===== config.mk =====
export PLATFORM = asap7
export DESIGN_NAME = muldiv_sequencer
export DESIGN_NICKNAME = d
export VERILOG_FILES = /design/src/rtl/muldiv_sequencer.sv
export SDC_FILE = /design/constraint.sdc
export NUM_CORES = 1
export LEC_CHECK = 0
export ABC_CLOCK_PERIOD_IN_PS = 180
export BUFFER_PORTS_ARGS = -buffer_cell BUFx2_ASAP7_75t_R
export CORE_MARGIN = 2
export CORE_UTILIZATION = 40
export CORNER = BC
export DETAILED_ROUTE_END_ITERATION = 12
export GPL_ROUTABILITY_DRIVEN = 1
export PLACE_DENSITY = 0.83
export SLEW_MARGIN = 20
export SYNTH_ARGS = -nofsm -noshare
export SYNTH_HDL_FRONTEND = slang
export SYNTH_SLANG_ARGS = --single-unit

===== constraint.sdc =====
# times in ps, capacitances in fF
create_clock -name clk -period 180 [get_ports clk]
set_clock_uncertainty 15 [all_clocks]
set_input_delay 9 -clock clk [delete_from_list [all_inputs] [get_ports clk]]
set_output_delay 9 -clock clk [all_outputs]
set_load 1 [all_outputs]

===== src/rtl/muldiv_sequencer.sv =====
// muldiv_sequencer: runs one multiply or divide on behalf of the main control unit.
// It screens div requests for a zero divisor, starts the selected unit and waits
// for its stop flag under a watchdog. It then commits the result by steering the
// HI/LO muxes and pulsing both load enables.
//
// Ports:
//   clk, reset            clock, asynchronous active-high reset
//   op_start, op_sel      request pulse and unit select (0 = mult, 1 = div), sampled in IDLE
//   divisor               B register value, tested for zero on div requests
//   mult_stop, div_stop   unit completion flags, sampled only in WAIT
//   mult_init, div_init   one-cycle unit start pulses
//   hilo_sel              HI/LO mux select (0 = mult, 1 = div), holds between operations
//   high_load, low_load   HI/LO load enables
//   busy                  high outside IDLE
//   done                  result committed
//   div_zero_exc          div request rejected for zero divisor
//   timeout_err           unit missed its watchdog deadline
module muldiv_sequencer #(
    parameter int unsigned TIMEOUT = 64
) (
    input  logic        clk,
    input  logic        reset,
    input  logic        op_start,
    input  logic        op_sel,
    input  logic [31:0] divisor,
    input  logic        mult_stop,
    input  logic        div_stop,
    output logic        mult_init,
    output logic        div_init,
    output logic        hilo_sel,
    output logic        high_load,
    output logic        low_load,
    output logic        busy,
    output logic        done,
    output logic        div_zero_exc,
    output logic        timeout_err
);

    localparam int unsigned CntW = $clog2(TIMEOUT);
    localparam logic [CntW-1:0] CntLast = CntW'(TIMEOUT - 1);

    typedef enum logic [2:0] {
        StIdle,
        StInit,
        StWait,
        StWrite,
        StExc,
        StErr
    } state_e;

    state_e          state_q, state_d;
    logic            op_q, op_d;
    logic [CntW-1:0] cnt_q, cnt_d;
    logic            sel_stop;

    always_ff @(posedge clk or posedge reset) begin
        if (reset) begin
            state_q <= StIdle;
            op_q    <= 1'b0;
            cnt_q   <= '0;
        end else begin
            state_q <= state_d;
            op_q    <= op_d;
            cnt_q   <= cnt_d;
        end
    end

    // Only the selected unit's completion flag matters.
    assign sel_stop = op_q ? div_stop : mult_stop;

    always_comb begin
        state_d = state_q;
        op_d    = op_q;
        cnt_d   = cnt_q;
        case (state_q)
            StIdle: begin
                if (op_start) begin
                    op_d = op_sel;
                    if (op_sel && (divisor == 32'h0)) begin
                        state_d = StExc;
                    end else begin
                        state_d = StInit;
                    end
                end
            end
            StInit: begin
                cnt_d   = '0;
                state_d = StWait;
            end
            StWait: begin
                // Stop takes priority over an expiring watchdog in the same cycle.
                if (sel_stop) begin
                    state_d = StWrite;
                end else if (cnt_q == CntLast) begin
                    state_d = StErr;
                end else begin
                    cnt_d = cnt_q + 1'b1;
                end
            end
            StWrite: state_d = StIdle;
            StExc:   state_d = StIdle;
            StErr:   state_d = StIdle;
            default: state_d = StIdle;
        endcase
    end

    // Outputs depend only on registered state, so request/stop inputs never reach them.
    always_comb begin
        mult_init    = (state_q == StInit) && !op_q;
        div_init     = (state_q == StInit) && op_q;
        hilo_sel     = op_q;
        high_load    = (state_q == StWrite);
        low_load     = (state_q == StWrite);
        done         = (state_q == StWrite);
        busy         = (state_q != StIdle);
        div_zero_exc = (state_q == StExc);
        timeout_err  = (state_q == StErr);
    end

endmodule


After elaboration in Yosys (flattened, before gate mapping)
Index checks and enable logic that the tools add are counted.
- input port bits: 38
- output and inout bits: 9
- logic and storage cells: 34
- bits in registers: 10
- add/subtract/negate cells: 1
- equality and inequality tests: 10
- reductions and logical operators: 11
- muxes and demuxes: 9
- operator list (cell ; count):
    $logic_not 32->1 ; 1
    $mux 3 ; 4
    $mux 6 ; 2
    $pmux 6 s2 ; 1
    $pmux 3 s3 ; 1
    $add 6x1->6 const B ; 1
    $eq 3x2->1 const B ; 2
    $eq 3x3->1 const B ; 2
    $eq 6x6->1 const B ; 1
    $ne 2x2->1 const B ; 3
    $reduce_and 2->1 ; 2
    $eq 3x1->1 const B ; 1
    $logic_and 1x1->1 ; 3
    $logic_not 3->1 ; 1
    $ne 3x3->1 const B ; 1
    $reduce_and 3->1 ; 1
    $reduce_bool 3->1 ; 1
    $reduce_bool 2->1 ; 1
    $logic_not 1->1 ; 1
    $mux 1 ; 1

Longest topological paths before layout
Gate-level depths: netlist of the first run.
- depth in word-level cells: 5
- gate-level depth with buffers: 6
- depth with buffers taken out: 5

Worst setup path after synthesis of the first run
OpenSTA, ideal clock, no wires.
- path type: register to register
- from: reg cnt_q[0]
- to: reg cnt_q[4]
- library setup time: 14.7 ps
- cell stages (with the launch flop): 6
- data arrival time: 159.6 ps
- clock period less this slack: 189.3 ps
- setup slack: -9.3 ps
- path through: DFFASRHQNx1 -> OR4x1 -> NOR3x1 -> OA31x2 -> AO21x1 -> OA21x2
- cells in the longest elaborated chain, start to end: 4
- RTL lines (item ; line ; RTL):
    start, declared ; 53 ; logic [CntW-1:0] cnt_q, cnt_d;
    start signal, assigned ; 64 ; cnt_q <= cnt_d;
    $add 6x1->6 ; 97 ; cnt_d = cnt_q + 1'b1;
    $mux 6 ; 94 ; end else if (cnt_q == CntLast) begin
    $mux 6 ; 92 ; if (sel_stop) begin
    $pmux 6 s2 ; 75 ; case (state_q)
Parallel ways exist; a longest one is shown, timed or not. The select of a mux whose other input is x is not followed.
A chain may end at the register's enable or synchronous reset.

Worst setup path after layout of the first run
- from: reg cnt_q[3]
- to: reg cnt_q[4]
The elaborated chain is that of the path after synthesis.

==> results.json, run 1 <==
{
  "cpPeakStageDelay_ps": 45,
  "peakVddDrop_v": 0.01431,
  "cp_data_arrival_time_ps": 182,
  "whs_ps": 0.5691,
  "p_clk_share_pct": 13.9,
  "worstSetupPathType": "reg2reg",
  "place_hpwl_um": 276,
  "yosys.cell_types.count": 22,
  "dr.pass1.iters": 2,
  "post_drt_wl_per_cell_um": 1.627,
  "clk_path_buf_depth": 2,
  "max_freq_mhz": 5592,
  "power_frac_seq_pct": 21.5,
  "power.internal_uw": 345.0,
  "design.core.area_sq_um": 24.14,
  "grt_pass1_vias": 1052,
  "cp_cell_sequence": "OR4x1, NOR3x1, OA31x2, AO21x1, OA21x2",
  "seq_area_frac_synth_pct": 37.14,
  "grt_max_degree": 11,
  "grt_pass1_wl_um": 469,
  "cts_buffers": 3,
  "cts.sinks": 10,
  "outcome": "finished, final reports clean",
  "antenna_left": 0,
  "drt-m2-wl_um": 93,
  "grt_usage_pct": 4.552,
  "cts_tree": "built",
  "drc": 0,
  "start_util_pct": 42.27,
  "cts.reportedPaths.clkPinSlew_ps": 15,
  "die_h_um": 9.051,
  "dr_wl_m3_um": 127,
  "rsz0062_at_grt": "yes",
  "antenna_cells": 0,
  "multi_input_area_sq_um": 5.905,
  "clock-root-buffer": "BUFx2",
  "via_per_inst": 5.544,
  "num_vias": 1070,
  "grt.overflow.total": 0,
  "area_growth_pct": 67.00,
  "combPwrFrac_pct": 64.6,
  "first_iter_violations": 12,
  "maxUsedRoutingLayer": "M5",
  "clk_latency_ps": 30,
  "hold_viol": 0,
  "finalWorstPathRequiredPeriod_ps": 178.8,
  "fillCellCount": 128,
  "fin_crit_sh_pct": 99.35,
  "rows": 18,
  "setup_violations": 0,
  "die_area_sq_um": 81.92,
  "syn-cell-area_sq_um": 10.21,
  "hold_class": "in2async",
  "switching_share_pct": 38.31,
  "synth-seq-cells": 10,
  "cap_violations": 0,
  "drv_slew": 0,
  "routed_wl_um": 314,
  "htree_levels": 1,
  "slew_headroom_pct": 80.04,
  "layout.cells.most_common": "BUFx2",
  "slowest_stage": "DFFASRHQNx1",
  "place_congestion": 0.5380,
  "placed_cell_area_sq_um": 15.57,
  "syn_inst": 80,
  "p_total_uw": 559.3,
  "p_per_area_nw_per_um2": 32810,
  "wl_m4_um": 52,
  "die_w_um": 9.051,
  "yosysWarnings": 1,
  "worst_setup_path_end_kind": "flip-flop",
  "nets": 196,
  "post_synth.cell_area_avg_sq_um": 0.1276,
  "fin_area_sq_um": 17.04,
  "p_leak_uw": 0.009155,
  "worst_pin_slew_ps": 63.89,
  "p_switching_uw": 214.3,
  "numPortBuffers": 46,
  "worstPathRequired_ps": 183,
  "final_cell_mix": "BUFx2 (57), BUFx3 (13), DFFASRHQNx1 (10), TIEHIx1 (10), INVx1 (9)",
  "register_area_sq_um": 3.791,
  "io_pins": 47,
  "path_max_fanout": 3,
  "start_kind": "flip-flop",
  "layout-drive-gt1-share_pct": 56.69
}
-- cell usage after synthesis, drive strengths merged --
cell type  number  area [sq um]
AND2            7        0.6124
AND3            6        0.5249
AO21            7        0.6124
AO32            1        0.1312
AOI21           1        0.1166
AOI211          1        0.1750
AOI22           2        0.2916
BUF             3        0.2187
DFFASRHQN      10         3.791
INV             9        0.3937
NAND2           3        0.2624
NOR2            4        0.3499
NOR3            1        0.1604
OA21            3        0.3062
OA31            1        0.2187
OAI21           2        0.2333
OR2             2        0.1750
OR3             7        0.6269
OR4             6        0.6124
OR5             3        0.3499
TIEHI           1       0.04374
-- cells by family (layout without fill, tap and decap cells) --
| logic type | count (synthesis) | after routing | share of synthesized area, % |
|---|---|---|---|
| compound gates | 18 | 18 | 20.43 |
| other cells | 1 | 10 | 0.4286 |
| flops | 10 | 10 | 37.14 |
| buf+inv | 12 | 80 | 6.000 |
| simple gates | 39 | 39 | 36.00 |
-- metrics by stage --
| step | setup slack [ps] | utilization, % | instances | setup TNS [ps] |
|---|---|---|---|---|
| floorplan | -8.232 | - | 89 | -18.95 |
| global route | -1.560 | 70.59 | 193 | -1.988 |
| finish | 1.167 | 70.59 | 193 | 0 |
| CTS | 1.027 | 69.38 | 191 | 0 |
| detailed placement | 3.014 | 64.49 | 177 | 0 |
| global placement | 6.822 | 64.49 | 177 | 0 |
-- worst paths after layout --
| path | from | slack, ps | endpoint | depth (start not counted) |
|---|---|---|---|---|
| hold / removal | reset | 0.6 | cnt_q[3] | 4 |
| setup / recovery | cnt_q[3] | 1 | cnt_q[4] | 5 |
| min in group clk | divisor[24] | 2 | state_q[2] | 4 |
| hold reg to reg | cnt_q[5] | 27 | cnt_q[5] | 1 |
| max in group asynchronous | reset | 137 | cnt_q[5] | 4 |
| setup reg to reg | cnt_q[3] | 1 | cnt_q[4] | 5 |
-- critical path, delay by kind of cell (launching register included) --
kind            cells  cell delay, ps
compound gates      3              56
simple gates        2              50
flops               1              45
-- power by group through the flow --
stage	sequential (uW)	combinational, uW	clock (uW)
global placement	124	309	0
finish	120	361	77.6
floorplan	127	218	0
detailed placement	126	313	0
CTS	121	341	77.6
global route	122	377	79.9
-- final cells by class --
cell class	count	area share, %
clock buffer	4	2.310
multi-input combinational	57	34.65
sequential	10	22.24
tie	10	2.566
inverter	9	2.310
tap	36	6.159
timing repair buffer	67	29.77
-- layer usage --
layer  GRT usage, %  vias up
M7                0        -
M6                0        0
M5            2.841        0
M4            4.281       27
M3            8.598       79
M2            6.976      535
M1                -      429
-- flip-flops by register name, indices dropped and copies added (netlist names) --
| signal | count |
|---|---|
| hilo_sel | 1 |
| cnt_q | 6 |
| state_q | 3 |
-- what timing repair did --
action                     4_1_cts  5_1_grt
gates cloned                     0        0
hold endpoints to repair        14        0
setup buffers                    2        2
setup endpoints to repair        3        7
resized for setup                2        2
hold buffers                     8        0
pin swaps                        0        2
No activity file was read; power rests on OpenSTA's default activity.
==> inputs of run 2 (changes only) <==
- ABC_AREA: unset -> 1
- CORE_UTILIZATION: 40 -> 45
- PLACE_DENSITY: 0.83 -> 0.85
==> results.json, run 2 <==
{
  "cp_data_arrival_time_ps": 186,
  "cts_buffers": 3,
  "hold_viol": 0,
  "wl_m4_um": 41,
  "syn_inst": 130,
  "nets": 248,
  "outcome": "finished with violations",
  "worstHoldStart": "divisor[28]",
  "peakVddDrop_v": 0.01784,
  "yosys.cell_types.count": 22,
  "top_register": "cnt_q",
  "synth-xor-area-share_pct": 2.117,
  "p_total_uw": 649.9,
  "clock-root-buffer": "BUFx2",
  "largest_reg_flops": 6,
  "layout-drive-gt1-share_pct": 48.80,
  "rows": 20,
  "routed_wl_um": 378,
  "via_per_inst": 5.410,
  "design.core.area_sq_um": 30.91,
  "yosysWarnings": 1,
  "finalWorstPathRequiredPeriod_ps": 184.5,
  "synth_comb_area_leader": "simple AND/OR/NAND/NOR gates",
  "yosys.cell_count.top_type": "NOR2x1",
  "path_max_fanout": 5,
  "hold_class": "in2reg",
  "grt_max_degree": 9,
  "seq_area_frac_synth_pct": 25.02,
  "cts_tree": "built",
  "grt_usage_pct": 4.994,
  "synth_area_leaders": "DFFASRHQNx1 (25%), NOR2x1 (16%), NAND2x1 (11%)",
  "num_vias": 1347,
  "die_h_um": 9.802,
  "fin_crit_sh_pct": 102.5,
  "setup_violations": 6,
  "first_iter_violations": 16,
  "numPortBuffers": 46,
  "synthAdderAreaFrac_pct": 0,
  "clk_latency_ps": 29,
  "synth-simple-area-share_pct": 52.45,
  "min_path_cells": 5,
  "worst_setup_path_end_kind": "flip-flop",
  "drc": 0,
  "drt-m2-wl_um": 122,
  "layout.cells.most_common": "BUFx2",
  "area_growth_pct": 47.25,
  "fillCellCount": 160,
  "htree_levels": 1,
  "antenna_cells": 0,
  "synth_compound_area_share_pct": 12.51,
  "timing.rr.start": "state_q[0]",
  "final_cell_mix": "BUFx2 (57), NOR2x1 (28), NAND2x1 (19)",
  "synth-seq-cells": 10,
  "max_freq_mhz": 5421,
  "synth-main-ff-cell": "DFFASRHQNx1",
  "drv_slew": 0,
  "slew_headroom_pct": 84.93,
  "multi_input_area_sq_um": 10.29,
  "grt_pass1_vias": 1385,
  "cts.reportedPaths.clkPinSlew_ps": 15,
  "violations": "setup timing",
  "pre_cts_slack_ps": -6.294,
  "worst_pin_slew_ps": 48.22,
  "syn-cell-area_sq_um": 15.15,
  "worstPathRequired_ps": 181,
  "rsz0062_at_grt": "yes",
  "fin_setup_tns_ps": -16.01,
  "r2r_slack_ps": -4,
  "ff2ff_path_depth": 7,
  "cts.sinks": 10,
  "grt_pass1_wl_um": 628,
  "start_util_pct": 49.01,
  "p_per_area_nw_per_um2": 29130,
  "io_pins": 47,
  "dr_wl_m3_um": 178,
  "post_drt_wl_per_cell_um": 1.518,
  "register_area_sq_um": 3.791,
  "ys_async_sr_fraction_pct": 100.0,
  "place_hpwl_um": 334.6,
  "post_synth.cell_area_avg_sq_um": 0.1165,
  "die_area_sq_um": 96.08,
  "synthTopCellsByCount": "NOR2x1 (28), NAND2x1 (19), INVx1 (16), DFFASRHQNx1 (10), OAI21x1 (8)",
  "dr.pass1.iters": 2,
  "die_w_um": 9.802,
  "holdPathEnd": "state_q[2]",
  "clk_path_buf_depth": 2,
  "grt.overflow.total": 0,
  "cap_violations": 0,
  "p_leak_uw": 0.01308,
  "r2r-end": "cnt_q[4]",
  "start_kind": "flip-flop",
  "place_congestion": 0.5064,
  "synth_top_area_share_pct": 25.02,
  "finalWorstSetupSlack_ps": -4.473,
  "antenna_left": 0,
  "worstSetupPathType": "reg2reg",
  "synth_top_area_cell": "DFFASRHQNx1"
}
-- run 2: cell types whose count changed in the layout (fill, tap and decap cells not counted), sizes merged, moves of 3 or more --
cell / previous run / this run
OAI21: 2 / 8
AO21: 7 / 2
OR5: 3 / 0
AOI21: 1 / 5
OR4: 6 / 3
NAND2: 3 / 24
OR3: 7 / 0
NAND3: 0 / 6
INV: 9 / 19
NOR2: 4 / 31
-- run 2: power by group --
group / switching (uW) / leakage [uW] / internal [uW]
sequential: 30.4 / 0.00106 / 103
clock: 30.2 / 0.000283 / 47.1
combinational: 227 / 0.0117 / 211
total: 288 / 0.0131 / 362
-- run 2: cell type report --
cell class,instances,area share [%]
tie,10,1.961
clock buffer,4,1.765
inverter,19,4.379
multi-input combinational,97,46.14
timing repair buffer,69,23.53
sequential,10,16.99
tap,40,5.229
-- run 2: worst max-delay path by stage --
stage,start,to,slack (ps),cells after the start
2_1_floorplan,cnt_q[0],cnt_q[0],-16,7
3_3_place_gp,hilo_sel,cnt_q[4],-3,9
5_1_grt,cnt_q[1],cnt_q[3],-9,8
3_5_place_dp,hilo_sel,cnt_q[3],-6,9
4_1_cts,cnt_q[1],cnt_q[3],-1,8
6_report,state_q[0],cnt_q[4],-4,7
-- run 2: cells by family after synthesis --
logic type	count (synthesis)
buffers and inverters	22
AND/OR/NAND/NOR	78
flip-flops	10
XOR/XNOR	2
other	1
AO/OA/AOI/OAI	17
-- run 2: what timing repair did --
item / 4_1_cts / 5_1_grt
resized for setup: 3 / 3
endpoints found under the hold margin: 11 / 1
pin swaps: 17 / 1
cloned: 0 / 0
setup endpoints to repair: 10 / 11
hold buffers: 7 / 1
setup buffers: 2 / 0
-- run 2: metrics by stage --
stage / hold WS (ps) / utilization (%) / area (sq um) / cells
after floorplan: -7.903 / - / 15.56 / 139
after global placement: 7.071 / 67.88 / 20.98 / 235
after detailed placement: 7.418 / 67.88 / 20.98 / 235
after CTS: 0.5878 / 71.51 / 22.10 / 248
after global routing: 2.986 / 72.17 / 22.31 / 249
final: 1.874 / 72.17 / 22.31 / 249
-- run 2: worst max-delay path, cell delays in order, from the launching register on --
cell         delay [ps]
DFFASRHQNx1          53
AND3x4               31
NAND2x2              11
INVx2                 7
OAI21x1              11
BUFx3                21
NAND3x1               9
NAND2x1              11
-- run 2: layer usage --
| layer | up-vias | share of wire, % | global-route usage (%) |
|---|---|---|---|
| M1 | 550 | - | - |
| M2 | 677 | 32 | 8.497 |
| M3 | 84 | 47 | 10.46 |
| M4 | 36 | 11 | 2.699 |
| M5 | 0 | 9.5 | 2.745 |
| M6 | 0 | 0 | 0 |
| M7 | - | 0 | 0 |
